### config.mk
export PLATFORM = asap7
export DESIGN_NAME = input_debouncer
export DESIGN_NICKNAME = d
export VERILOG_FILES = /design/src/rtl/input_debouncer.sv
export SDC_FILE = /design/constraint.sdc
export NUM_CORES = 1
export LEC_CHECK = 0
export ABC_AREA = 1
export BUFFER_PORTS_ARGS = -buffer_cell BUFx3_ASAP7_75t_R
export CAP_MARGIN = 20
export CORE_UTILIZATION = 38
export CORNER = BC
export CTS_CLUSTER_SIZE = 40
export DETAILED_ROUTE_END_ITERATION = 8
export GPL_TIMING_DRIVEN = 0
export PLACE_DENSITY_LB_ADDON = 0.15
export SYNTH_ARGS = -nofsm -noshare
export SYNTH_HDL_FRONTEND = slang
export SYNTH_SLANG_ARGS = --single-unit
### constraint.sdc
# times in ps, capacitances in fF
create_clock -name clk -period 240 [get_ports clk]
set_clock_uncertainty 5 [all_clocks]
set_input_delay 24 -clock clk [delete_from_list [all_inputs] [get_ports clk]]
set_output_delay 24 -clock clk [all_outputs]
set_load 2 [all_outputs]
### src/rtl/input_debouncer.sv
`default_nettype none
// ============================================================================
// Module      : input_debouncer
// Description : Synchronises a raw asynchronous input into the clk domain,
//               debounces it with a four-state qualify FSM and counts
//               rejected candidate level changes in a saturating counter.
// Revision    : 1.0 - initial release
// ============================================================================
module input_debouncer #(
    parameter int SYNC_STAGES     = 2,
    parameter int DEBOUNCE_CYCLES = 16,
    parameter int GLITCH_W        = 8
) (
    input  logic                clk,
    input  logic                reset_n,
    input  logic                a_raw_i,
    input  logic                glitch_clr_i,
    output logic                level_o,
    output logic                busy_o,
    output logic [GLITCH_W-1:0] glitch_cnt_o
);

    localparam int C_CNT_W = $clog2(DEBOUNCE_CYCLES);
    localparam logic [C_CNT_W-1:0] C_CNT_LAST = C_CNT_W'(DEBOUNCE_CYCLES - 1);
    localparam logic [C_CNT_W-1:0] C_CNT_ONE  = C_CNT_W'(1);

    typedef enum logic [1:0] {
        ST_STABLE_LO = 2'd0,
        ST_CHK_HI    = 2'd1,
        ST_STABLE_HI = 2'd2,
        ST_CHK_LO    = 2'd3
    } state_t;

    logic [SYNC_STAGES-1:0] r_sync;
    state_t                 r_state;
    logic [C_CNT_W-1:0]     r_cnt;
    logic                   r_level;
    logic                   r_busy;
    logic [GLITCH_W-1:0]    r_glitch_cnt;

    logic                   w_s;
    logic                   w_reject;
    logic                   w_glitch_full;

    // Last synchroniser stage is the only view of the raw input used below.
    assign w_s = r_sync[SYNC_STAGES-1];

    // A candidate is rejected when an opposite sample arrives while qualifying.
    assign w_reject = ((r_state == ST_CHK_HI) && !w_s) ||
                      ((r_state == ST_CHK_LO) &&  w_s);

    assign w_glitch_full = &r_glitch_cnt;

    // Multi-flop synchroniser chain; raw input enters at bit 0.
    always_ff @(posedge clk or negedge reset_n) begin
        if (!reset_n) begin
            r_sync <= '0;
        end else begin
            r_sync <= {r_sync[SYNC_STAGES-2:0], a_raw_i};
        end
    end

    // Qualify FSM with registered level and busy outputs.
    always_ff @(posedge clk or negedge reset_n) begin
        if (!reset_n) begin
            r_state <= ST_STABLE_LO;
            r_cnt   <= '0;
            r_level <= 1'b0;
            r_busy  <= 1'b0;
        end else begin
            case (r_state)
                ST_STABLE_LO: begin
                    if (w_s) begin
                        r_state <= ST_CHK_HI;
                        r_cnt   <= C_CNT_ONE;
                        r_busy  <= 1'b1;
                    end
                end
                ST_CHK_HI: begin
                    if (w_s) begin
                        if (r_cnt == C_CNT_LAST) begin
                            r_state <= ST_STABLE_HI;
                            r_cnt   <= '0;
                            r_level <= 1'b1;
                            r_busy  <= 1'b0;
                        end else begin
                            r_cnt <= r_cnt + C_CNT_ONE;
                        end
                    end else begin
                        r_state <= ST_STABLE_LO;
                        r_cnt   <= '0;
                        r_busy  <= 1'b0;
                    end
                end
                ST_STABLE_HI: begin
                    if (!w_s) begin
                        r_state <= ST_CHK_LO;
                        r_cnt   <= C_CNT_ONE;
                        r_busy  <= 1'b1;
                    end
                end
                ST_CHK_LO: begin
                    if (!w_s) begin
                        if (r_cnt == C_CNT_LAST) begin
                            r_state <= ST_STABLE_LO;
                            r_cnt   <= '0;
                            r_level <= 1'b0;
                            r_busy  <= 1'b0;
                        end else begin
                            r_cnt <= r_cnt + C_CNT_ONE;
                        end
                    end else begin
                        r_state <= ST_STABLE_HI;
                        r_cnt   <= '0;
                        r_busy  <= 1'b0;
                    end
                end
                default: begin
                    r_state <= ST_STABLE_LO;
                    r_cnt   <= '0;
                    r_level <= 1'b0;
                    r_busy  <= 1'b0;
                end
            endcase
        end
    end

    // Saturating glitch counter; a clear in the same cycle as a reject wins.
    always_ff @(posedge clk or negedge reset_n) begin
        if (!reset_n) begin
            r_glitch_cnt <= '0;
        end else if (glitch_clr_i) begin
            r_glitch_cnt <= '0;
        end else if (w_reject && !w_glitch_full) begin
            r_glitch_cnt <= r_glitch_cnt + GLITCH_W'(1);
        end
    end

    assign level_o      = r_level;
    assign busy_o       = r_busy;
    assign glitch_cnt_o = r_glitch_cnt;

endmodule
`default_nettype wire

# == Yosys cells after proc, flatten, opt, wreduce, memory -nomap -nowiden ==
# Cells that the tools add are included.
# totals
regBits,18
inputBits,4
wordCells,59
# classes
add_sub_neg,2
eq_ne,12
mux,26
n_reduce_logical,13
# op_table
op,count
$mux W4,5
$mux W8,2
$pmux W4 S4,1
$mux W2,6
$mux W1,9
$add A8 B1 Y8 const B,1
$ne A2 B2 Y1 const B,4
$pmux W2 S4,1
$reduce_and A8 Y1,1
$ne A3 B2 Y1 const B,2
$reduce_and A5 Y1,1
$add A4 B1 Y4 const B,1
$eq A2 B2 Y1 const B,2
$eq A4 B4 Y1 const B,1
$ne A2 B1 Y1 const B,2
$pmux W1 S4,1
$reduce_and A4 Y1,1
$reduce_bool A2 Y1,2
$logic_and A1 B1 Y1,3
$eq A2 B1 Y1 const B,1
$logic_not A1 Y1,2
$logic_not A2 Y1,1
$pmux W1 S2,1
$reduce_and A2 Y1,1
$logic_or A1 B1 Y1,1

# == Depth between registers and ports, before layout ==
# Gate-level depths: netlist (run 1).
# depth
depth_word,6
mapped_depth,8

# == Worst setup path after synthesis (run 1) ==
# Ideal clock, no wire load.
# synth_path
kind,reg-to-reg
start,reg r_glitch_cnt[0] (netlist: glitch_cnt_o[0])
end,reg r_glitch_cnt[5] (netlist: glitch_cnt_o[5])
t_arrival_ps,141.4
t_required_ps,220.1
path_slack_ps,78.6
path_stages_with_launch,7
n_path_buf,0
period_less_slack_ps,161.4
path_cell_list,DFFASRHQNx1 NOR2x2 NAND2x2 NOR2x2 NOR2x2 NAND3x1 NAND2x2
# synth_via
elab_chain_cells,4
word_cells_on_any_way,7
cone_classes,1 x add/sub; 2 x mux; 4 x reduce/logical
# synth_rtl
element,line,source
"start, declared",39,logic [GLITCH_W-1:0] r_glitch_cnt;
"start signal, assigned",135,r_glitch_cnt <= r_glitch_cnt + GLITCH_W'(1);
branches (longest 4 deep; another with $add A8 B1 Y8),n/a,
# Parallel ways; which one is timed is not known. The select of a mux whose other input is x is not followed.
# A chain may end at the register's enable or synchronous reset.

# == Worst setup path in the final report (run 1) ==
# Same ends and word-level chain as after synthesis.

==> results of run 1 <==
-- cell usage after synthesis --
master and instances:
BUFx4f 1, AND4x1 1, INVx2 3, DFFASRHQNx1 18, NAND3x1 1, AOI21x1 9
NOR2x2 7, AND3x1 2, NOR2x1 16, INVx1 15, TIEHIx1 1, AND2x2 3
XOR2x2 6, OAI21x1 10, NAND2x2 4, XNOR2x1 1, OR2x2 1, NAND2x1 13
BUFx2 1, OA21x2 1
-- where the power goes --
group          switching (mW)  total (mW)  internal [mW]
Sequential            0.00659      0.0853         0.0787
Combinational          0.0236      0.0400         0.0164
Clock                  0.0362      0.0719         0.0357
Total                  0.0664       0.197          0.131
-- path summary, 6_finish.rpt --
kind / from / end / slack [ps]
setup / recovery: glitch_cnt_o[0]$_DFFE_PN0P_ / glitch_cnt_o[5]$_DFFE_PN0P_ / 65
hold / removal: a_raw_i / r_sync[0]$_DFF_PN0_ / 5
setup reg to reg: glitch_cnt_o[0]$_DFFE_PN0P_ / glitch_cnt_o[5]$_DFFE_PN0P_ / 65
hold reg to reg: r_sync[0]$_DFF_PN0_ / r_sync[1]$_DFF_PN0_ / 27
max in group asynchronous: reset_n / busy_o$_DFFE_PN0P_ / 205
min in group asynchronous: reset_n / glitch_cnt_o[3]$_DFFE_PN0P_ / 11
-- state kept, by name, summed over array words and instances (netlist names) --
signal and count:
level_o 1, busy_o 1, r_cnt 4, r_sync 2, r_state 2, glitch_cnt_o 8
-- logic make-up (layout without fill, tap and decap cells) --
family,count (synthesis),count (layout)
AOI/OAI and AO/OA,20,20
buffers and inverters,20,41
xor gates and xnor gates,7,7
other,1,18
DFF,18,18
and+or+nand+nor,48,48
-- stage by stage --
stage               worst slack [ps]  utilization, %  instance area (um2)  cells
floorplan                       78.6               -                 17.0    131
global placement                71.1            48.2                 19.4    189
detailed placement              69.0            48.2                 19.4    189
CTS                             66.1            50.1                 20.2    198
global route                    59.9            50.1                 20.2    198
finish                          65.0            50.1                 20.2    198
-- per-layer routing --
metal	global-route usage [%]	vias up	wire [um]
M1	-	401	-
M2	9.45	547	90
M3	9.24	29	122
M4	1.83	9	15
M5	1.49	0	8
M6	0	0	0
M7	0	-	0
-- worst min-delay path: cells and delay by family --
kind | cells | cell delay (ps)
buffers and inverters | 3 | 34
-- final cells by class --
type / instances / share of cell area [%]
multi-input combinational: 75 / 41.6
sequential: 18 / 33.8
timing repair buffer: 17 / 7.01
tap: 46 / 6.65
inverter: 18 / 4.12
tie: 18 / 3.90
clock buffer: 4 / 1.95
buffer: 2 / 0.940
==> metrics.cfg, run 1 <==
[layout]
syn2layout_area_growth_pct = 23.9
final_cell_mix = DFFASRHQNx1 (18), TIEHIx1 (18), NOR2x1 (16), INVx1 (15), NAND2x1 (13)
multi_input_area_um2 = 8.38
fin_nets = 157
diodes = 0
seq_area_um2 = 6.82
fill_cells = 226
drive_gt1_share_pct = 31.6

[yosys]
synth_top_cell_by_area = DFFASRHQNx1
syn_avg_cell_area_um2 = 0.143
synth_adder_area_share_pct = 0
synth.area.top_cells = DFFASRHQNx1 (42%), NOR2x1 (8.6%), OAI21x1 (7.2%)
synth-xor-area-share_pct = 6.99
ys_seq_area_share_pct = 41.9
synth_area_um2 = 16.3
synth.top_cell.area_share_pct = 41.9
ys_types = 20
netlist_instances = 114
synth_comb_area_leader = simple AND/OR/NAND/NOR gates
yosys_warnings = 1
synth_compound_area_share_pct = 14.2
ys_ff_latch = 18
synth-simple-area-share_pct = 30.3

[setup_path]
path_class = flip-flop to flip-flop
cp_max_fo = 5
crit_slowest_cell = DFFASRHQNx1
cp.required_ps = 256
cp.depth = 6
crit_arrival_ps = 191
endpoint_kind = flip-flop
reg2reg_depth = 6
worstSetupStartpointType = flip-flop
cpLargestDelayFamily = simple AND/OR/NAND/NOR gates
max_stage_delay_ps = 60
crit_buf_inv = 0
cp_cell_sequence = NOR2x2, NAND2x2, NOR2x2, NOR2x2, NAND3x1, NAND2x2
crit_top_cell = NOR2x2

[cts]
clk_path_buf_depth = 2
hold_buffers = 5
tritoncts = done
h-tree-depth = 1
post-cts-setup-buffer-count = 0
cts_root_buffer = BUFx2
post_cts_resize_count = 0
cts_buffers = 3
clk_pin_slew_ps = 23
cts_sinks = 18
clk_latency_ps = 33

[grt]
grt_pass1_wl_um = 405
grt_pass1_vias = 994
overflow = 0
grt_max_degree = 19
grtUsageTotal_pct = 4.51

[sta]
finalHoldViolCount = 0
setup_viol = 0
drv_slew = 0
fin_crit_ps = 175
tightest_slew_ps = 58.3
whs_ps = 4.90
rsz0062_at_grt = no
relSlewSlack_pct = 81.8
finalSetupTns_ps = 0
fmax_ghz = 5.72
fin_crit_sh_pct = 72.9

[die]
die_w_um = 8.54
initial_core_util_pct = 40.4
boundaryPins = 14
die_area_um2 = 73.0
num_rows = 23
fp.coreArea_um2 = 40.2
dieHeight_um = 8.54

[power_and_ir_drop]
ir_drop_mv = 2.99
p_total_mw = 0.197
p_leak_nw = 9.45
power_density_nw_per_um2 = 9780

[placed_design]
dp_hpwl_um = 187
port_buffers = 12
gp_congestion = 0.467

[hold_path]
holdCritPathClass = input port to flip-flop
hold_depth = 3

[run]
maxCapViolCount = 0

[route]
avgViaCountPerCell = 4.98
wire_per_inst_um = 1.20
first_pass_iters = 2
drcViolationCount = 0
ant_nets = 0
drt-initial-drc-count = 17
drt-total-wl_um = 237
vias = 986

[status]
status = finished clean

(Power assumes the default switching activity.)
==> run 2: changes to the inputs <==
- ABC_AREA: 1 -> 0
- clock period: 240 -> 150 ps (I/O delays scaled with it)
==> run 2 against run 1 <==
The flow now finishes with violations (setup timing). Sequential power rose by 120%. Setup slack got worse by 87 ps. Fmax rose by 1.7%. Global-route usage rose by 0.90 points. Total power rose to 2.6 times the previous value. Die area fell by 13%. First-iteration DRC count rose by 12%. Non-clock buffer count rose by 23. Design area fell by 3.9%. Synthesized area fell by 17%.
==> metrics.cfg, run 2 <==
[die]
initial_core_util_pct = 40.4
num_rows = 21
fp.coreArea_um2 = 33.4
die_area_um2 = 63.3
dieHeight_um = 7.96
die_w_um = 7.96
boundaryPins = 14

[cts]
cts_buffers = 3
cts_root_buffer = BUFx2
clk_pin_slew_ps = 24
clk_path_buf_depth = 2
h-tree-depth = 1
cts_sinks = 18
tritoncts = done
clk_latency_ps = 34

[setup_path]
cp.required_ps = 169
path_class = flip-flop to flip-flop
cp_cell_sequence = XNOR2x2, OA211x2, BUFx6f, NAND3x2, AND3x2
crit_buf_inv = 1
cp_max_fo = 5
crit_slowest_cell = DFFASRHQNx1
crit_arrival_ps = 191
max_stage_delay_ps = 47
reg2reg_slack_ps = -22
endpoint_kind = flip-flop
worstSetupStartpointType = flip-flop
cpLargestDelayFamily = flip-flops

[layout]
largest_reg_flops = 8
final_common_cell = BUFx3
diodes = 0
fin_util_pct = 58.1
fin_nets = 155
instances_no_fill = 192
syn2layout_area_growth_pct = 43.7
final_cell_mix = BUFx3 (33), DFFASRHQNx1 (18), TIEHIx1 (18), INVx1 (13), BUFx2 (11)
drive_gt1_share_pct = 42.7

[sta]
whs_ps = 1.69
rsz0062_at_grt = yes
fin_crit_sh_pct = 115
setup_viol = 11
relSlewSlack_pct = 80.8
drv_slew = 0
tightest_slew_ps = 61.3
fmax_ghz = 5.81
finalHoldViolCount = 0
fin_crit_ps = 172
layout_setup_ws_ps = -22.0

[placed_design]
port_buffers = 13
dp_hpwl_um = 160
dp.cells = 162
gp_congestion = 0.460

[yosys]
netlist_instances = 90
ys_types = 25
synth.most_common_cell = DFFASRHQNx1
ys.flop_type = DFFASRHQNx1
yosys_warnings = 1
synth_top_cell_by_area = DFFASRHQNx1
synth.top_cell.area_share_pct = 50.6
synth_commonest_cells = DFFASRHQNx1 (18), INVx1 (13), AO21x1 (7)
ys_seq_area_share_pct = 50.6
synth.area.top_cells = DFFASRHQNx1 (51%), AO21x1 (4.5%), AOI21x1 (4.3%)
ys_ff_latch = 18
syn_avg_cell_area_um2 = 0.150
synth_area_um2 = 13.5
async_reset_ff_share_pct = 100

[route]
drt-total-wl_um = 251
first_pass_iters = 2
avgViaCountPerCell = 5.29
drt-initial-drc-count = 19
ant_nets = 0
wire_per_inst_um = 1.31
drcViolationCount = 0
vias = 1015

[power_and_ir_drop]
p_leak_nw = 10.5
ir_drop_mv = 13.5
p_total_mw = 0.508
power_density_nw_per_um2 = 26200

[run]
maxCapViolCount = 0

[grt]
overflow = 0
grt_pass1_wl_um = 422
grt_max_degree = 19
grt_pass1_vias = 986
grtUsageTotal_pct = 5.42

[hold_path]
holdCritPathClass = input port to flip-flop

[status]
status = complete, but fails checks
violations = setup timing

## run 2: cell types whose count changed in the layout (fill, tap and decap cells not counted), sizes merged, moves of 6 or more
cell | previous run | this run
XOR2 | 6 | 0
BUF | 23 | 46
NOR2 | 23 | 5
NAND2 | 17 | 4
AO21 | 0 | 7
OAI21 | 10 | 4
## run 2: timing repair
item	in CTS	in global routing
setup buffers	15	4
pin swaps	5	3
gates resized for setup	1	2
hold endpoints to repair	22	0
setup endpoints to repair	11	13
hold buffers	7	0
gates cloned	1	0
## run 2: through the flow
stage               area [um2]  setup TNS [ps]  worst slack (ps)
finish                    19.4            -163             -22.0
global route              19.4            -197             -25.3
CTS                       18.9            -164             -22.6
detailed placement        16.6            -308             -45.4
global placement          16.6            -293             -43.5
floorplan                 14.3            -222             -35.9
## run 2: layout make-up
| cell class | instances | area (um2) |
|---|---|---|
| plain buffers | 2 | 0.233 |
| clock buffers | 4 | 0.394 |
| fillers | 196 | 14.0 |
| inverters | 14 | 0.627 |
| multi-input cells | 54 | 5.90 |
| flip-flops and latches | 18 | 6.82 |
| well taps | 42 | 1.22 |
| tie cells | 18 | 0.787 |
| repair buffers | 40 | 3.38 |
## run 2: worst min-delay path, delay by kind of cell
kind | cells | cell delay [ps]
buf+inv | 2 | 22
compound gates | 2 | 17
## run 2: metal layers
metal / track usage, % / wire length [um] / vias to the layer above / part of all wire [%]
M7: 0 / 0 / - / 0
M6: 0 / 0 / 0 / 0
M2: 11.4 / 91 / 569 / 36
M3: 11.3 / 132 / 39 / 53
M4: 2.12 / 18 / 10 / 7.2
M5: 1.63 / 8 / 0 / 3.2
M1: - / - / 397 / -
## run 2: logic make-up (layout without fill, tap and decap cells)
family | after synthesis | count (layout) | share of synthesized area, %
other | 1 | 18 | 0.324
AO/OA/AOI/OAI | 25 | 25 | 19.8
buffers and inverters | 17 | 60 | 6.81
flip-flops | 18 | 18 | 50.6
XOR/XNOR | 2 | 2 | 2.49
AND/OR/NAND/NOR | 27 | 27 | 20.0
## run 2: final timing paths
| check | to | startpoint | depth (start not counted) |
|---|---|---|---|
| hold reg to reg | r_sync[1]$_DFF_PN0_ | r_sync[0]$_DFF_PN0_ | 1 |
| setup reg to reg | glitch_cnt_o[3]$_DFFE_PN0P_ | r_state[1]$_DFFE_PN0P_ | 5 |
| hold / removal | glitch_cnt_o[4]$_DFFE_PN0P_ | glitch_clr_i | 4 |
| max in group asynchronous | level_o$_DFFE_PN0P_ | reset_n | 3 |
| min in group asynchronous | r_cnt[0]$_DFFE_PN0P_ | reset_n | 3 |
| setup / recovery | glitch_cnt_o[3]$_DFFE_PN0P_ | r_state[1]$_DFFE_PN0P_ | 5 |
## run 2: power breakdown
group | total (mW) | internal [mW] | switching [mW]
clock network | 0.114 | 0.0570 | 0.0570
registers | 0.186 | 0.165 | 0.0211
logic | 0.208 | 0.107 | 0.101
total | 0.508 | 0.329 | 0.179
==> run 3: changes to the inputs <==
- PLACE_DENSITY: default -> 0.65
- PLACE_DENSITY_LB_ADDON: 0.15 -> default
- TNS_END_PERCENT: default -> 10
==> run 3 against run 2 <==
The run still ends with setup timing unresolved. Via count down 6.0%. First-iteration DRC count down 37%. Sequential power about the same. Largest cell class unchanged.
==> metrics.cfg, run 3 (same netlist as run 2, synthesis figures left out) <==
[route]
drcViolationCount = 0
drt-total-wl_um = 229
vias = 954
drt-initial-drc-count = 12
wire_per_inst_um = 1.27
first_pass_iters = 2
ant_nets = 0
avgViaCountPerCell = 5.27

[die]
boundaryPins = 14
die_area_um2 = 63.3
dieHeight_um = 7.96
die_w_um = 7.96
fp.coreArea_um2 = 33.4
num_rows = 21
initial_core_util_pct = 40.4

[sta]
fin_crit_sh_pct = 116
rsz0062_at_grt = yes
setup_viol = 11
layout_setup_ws_ps = -23.8
drv_slew = 0
fin_crit_ps = 174
relSlewSlack_pct = 81.9
finalHoldViolCount = 0
tightest_slew_ps = 58.0
fmax_ghz = 5.75

[layout]
drive_gt1_share_pct = 38.1
fin_util_pct = 54.4
syn2layout_area_growth_pct = 34.7
diodes = 0
final_common_cell = BUFx3
final_cell_mix = BUFx3 (23), DFFASRHQNx1 (18), TIEHIx1 (18), INVx1 (12), BUFx2 (11)
stdcell_area_um2 = 18.2
fin_nets = 145
largest_reg_flops = 8

[run]
maxCapViolCount = 0

[cts]
cts_buffers = 3
tritoncts = done
clk_pin_slew_ps = 22
clk_path_buf_depth = 2
clk_latency_ps = 33
cts_sinks = 18
h-tree-depth = 1
cts_root_buffer = BUFx2

[power_and_ir_drop]
p_leak_nw = 9.09
power_density_nw_per_um2 = 24700
p_total_mw = 0.448
ir_drop_mv = 13.1

[setup_path]
crit_arrival_ps = 189
cp_cell_sequence = XNOR2x2, OA211x2, BUFx6f, NAND3x2, AND3x2
cp_max_fo = 5
worstSetupStartpointType = flip-flop
crit_buf_inv = 1
cpLargestDelayFamily = flip-flops
crit_slowest_cell = DFFASRHQNx1
max_stage_delay_ps = 47
endpoint_kind = flip-flop
path_class = flip-flop to flip-flop
cp.required_ps = 166

[placed_design]
dp_hpwl_um = 162
post-place-ws_ps = -43.5
port_buffers = 13
gp_congestion = 0.469
place_area_um2 = 16.6

[grt]
grt_pass1_vias = 914
grt_max_degree = 19
grtUsageTotal_pct = 5.07
overflow = 0
grt_pass1_wl_um = 392

[hold_path]
holdCritPathClass = input port to flip-flop

[status]
status = complete, but fails checks
violations = setup timing

## run 3: cell types whose count changed in the layout (fill, tap and decap cells not counted), sizes merged
| cell | change |
|---|---|
| BUF | -11 |
## run 3: metal layers
layer	GRT usage (%)	wire length, um
M2	10.6	88
M6	0	0
M7	0	0
M5	2.27	9
M3	10.5	116
M4	1.43	14
## run 3: worst min-delay path: stages
cell,delay [ps]
BUFx2,10
BUFx3,12
AO21x1,11
AOI21x1,6
## run 3: cell type report
cell class / instances / area (um2)
fillers: 191 / 15.2
clock buffers: 3 / 0.219
well taps: 42 / 1.22
multi-input cells: 54 / 5.72
inverters: 14 / 0.656
plain buffers: 3 / 0.321
flip-flops and latches: 18 / 6.82
tie cells: 18 / 0.787
repair buffers: 29 / 2.42
## run 3: repair_timing
action	4_1_cts	5_1_grt
hold buffers	7	0
gates resized for setup	4	1
endpoints found under the hold margin	22	0
setup buffers	7	1
cloned	1	0
setup endpoints to repair	13	14
pin swaps	6	2
## run 3: final timing paths
check / startpoint / to / slack (ps) / cells after the start
worst max-delay path: r_state[1]$_DFFE_PN0P_ / glitch_cnt_o[3]$_DFFE_PN0P_ / -24 / 5
worst min-delay path: glitch_clr_i / glitch_cnt_o[4]$_DFFE_PN0P_ / 3 / 4
worst max register to register: r_state[1]$_DFFE_PN0P_ / glitch_cnt_o[3]$_DFFE_PN0P_ / -24 / 5
worst min register to register: r_sync[0]$_DFF_PN0_ / r_sync[1]$_DFF_PN0_ / 27 / 1
max in group asynchronous: reset_n / glitch_cnt_o[1]$_DFFE_PN0P_ / 123 / 3
min in group asynchronous: reset_n / r_cnt[1]$_DFFE_PN0P_ / 3 / 3
## run 3: metrics by stage
stage                     TNS [ps]  cells  hold WS (ps)
after floorplan               -225    107         -6.90
final                         -165    181          2.74
after detailed placement      -303    162          10.3
after CTS                     -171    180          2.11
after global placement        -283    162          10.2
after global routing          -197    181          1.50
## run 3: where the power goes
group | total [mW] | switching [mW] | internal [mW]
combinational | 0.178 | 0.0893 | 0.0888
sequential | 0.189 | 0.0235 | 0.165
clock | 0.0812 | 0.0538 | 0.0274
total | 0.448 | 0.167 | 0.282
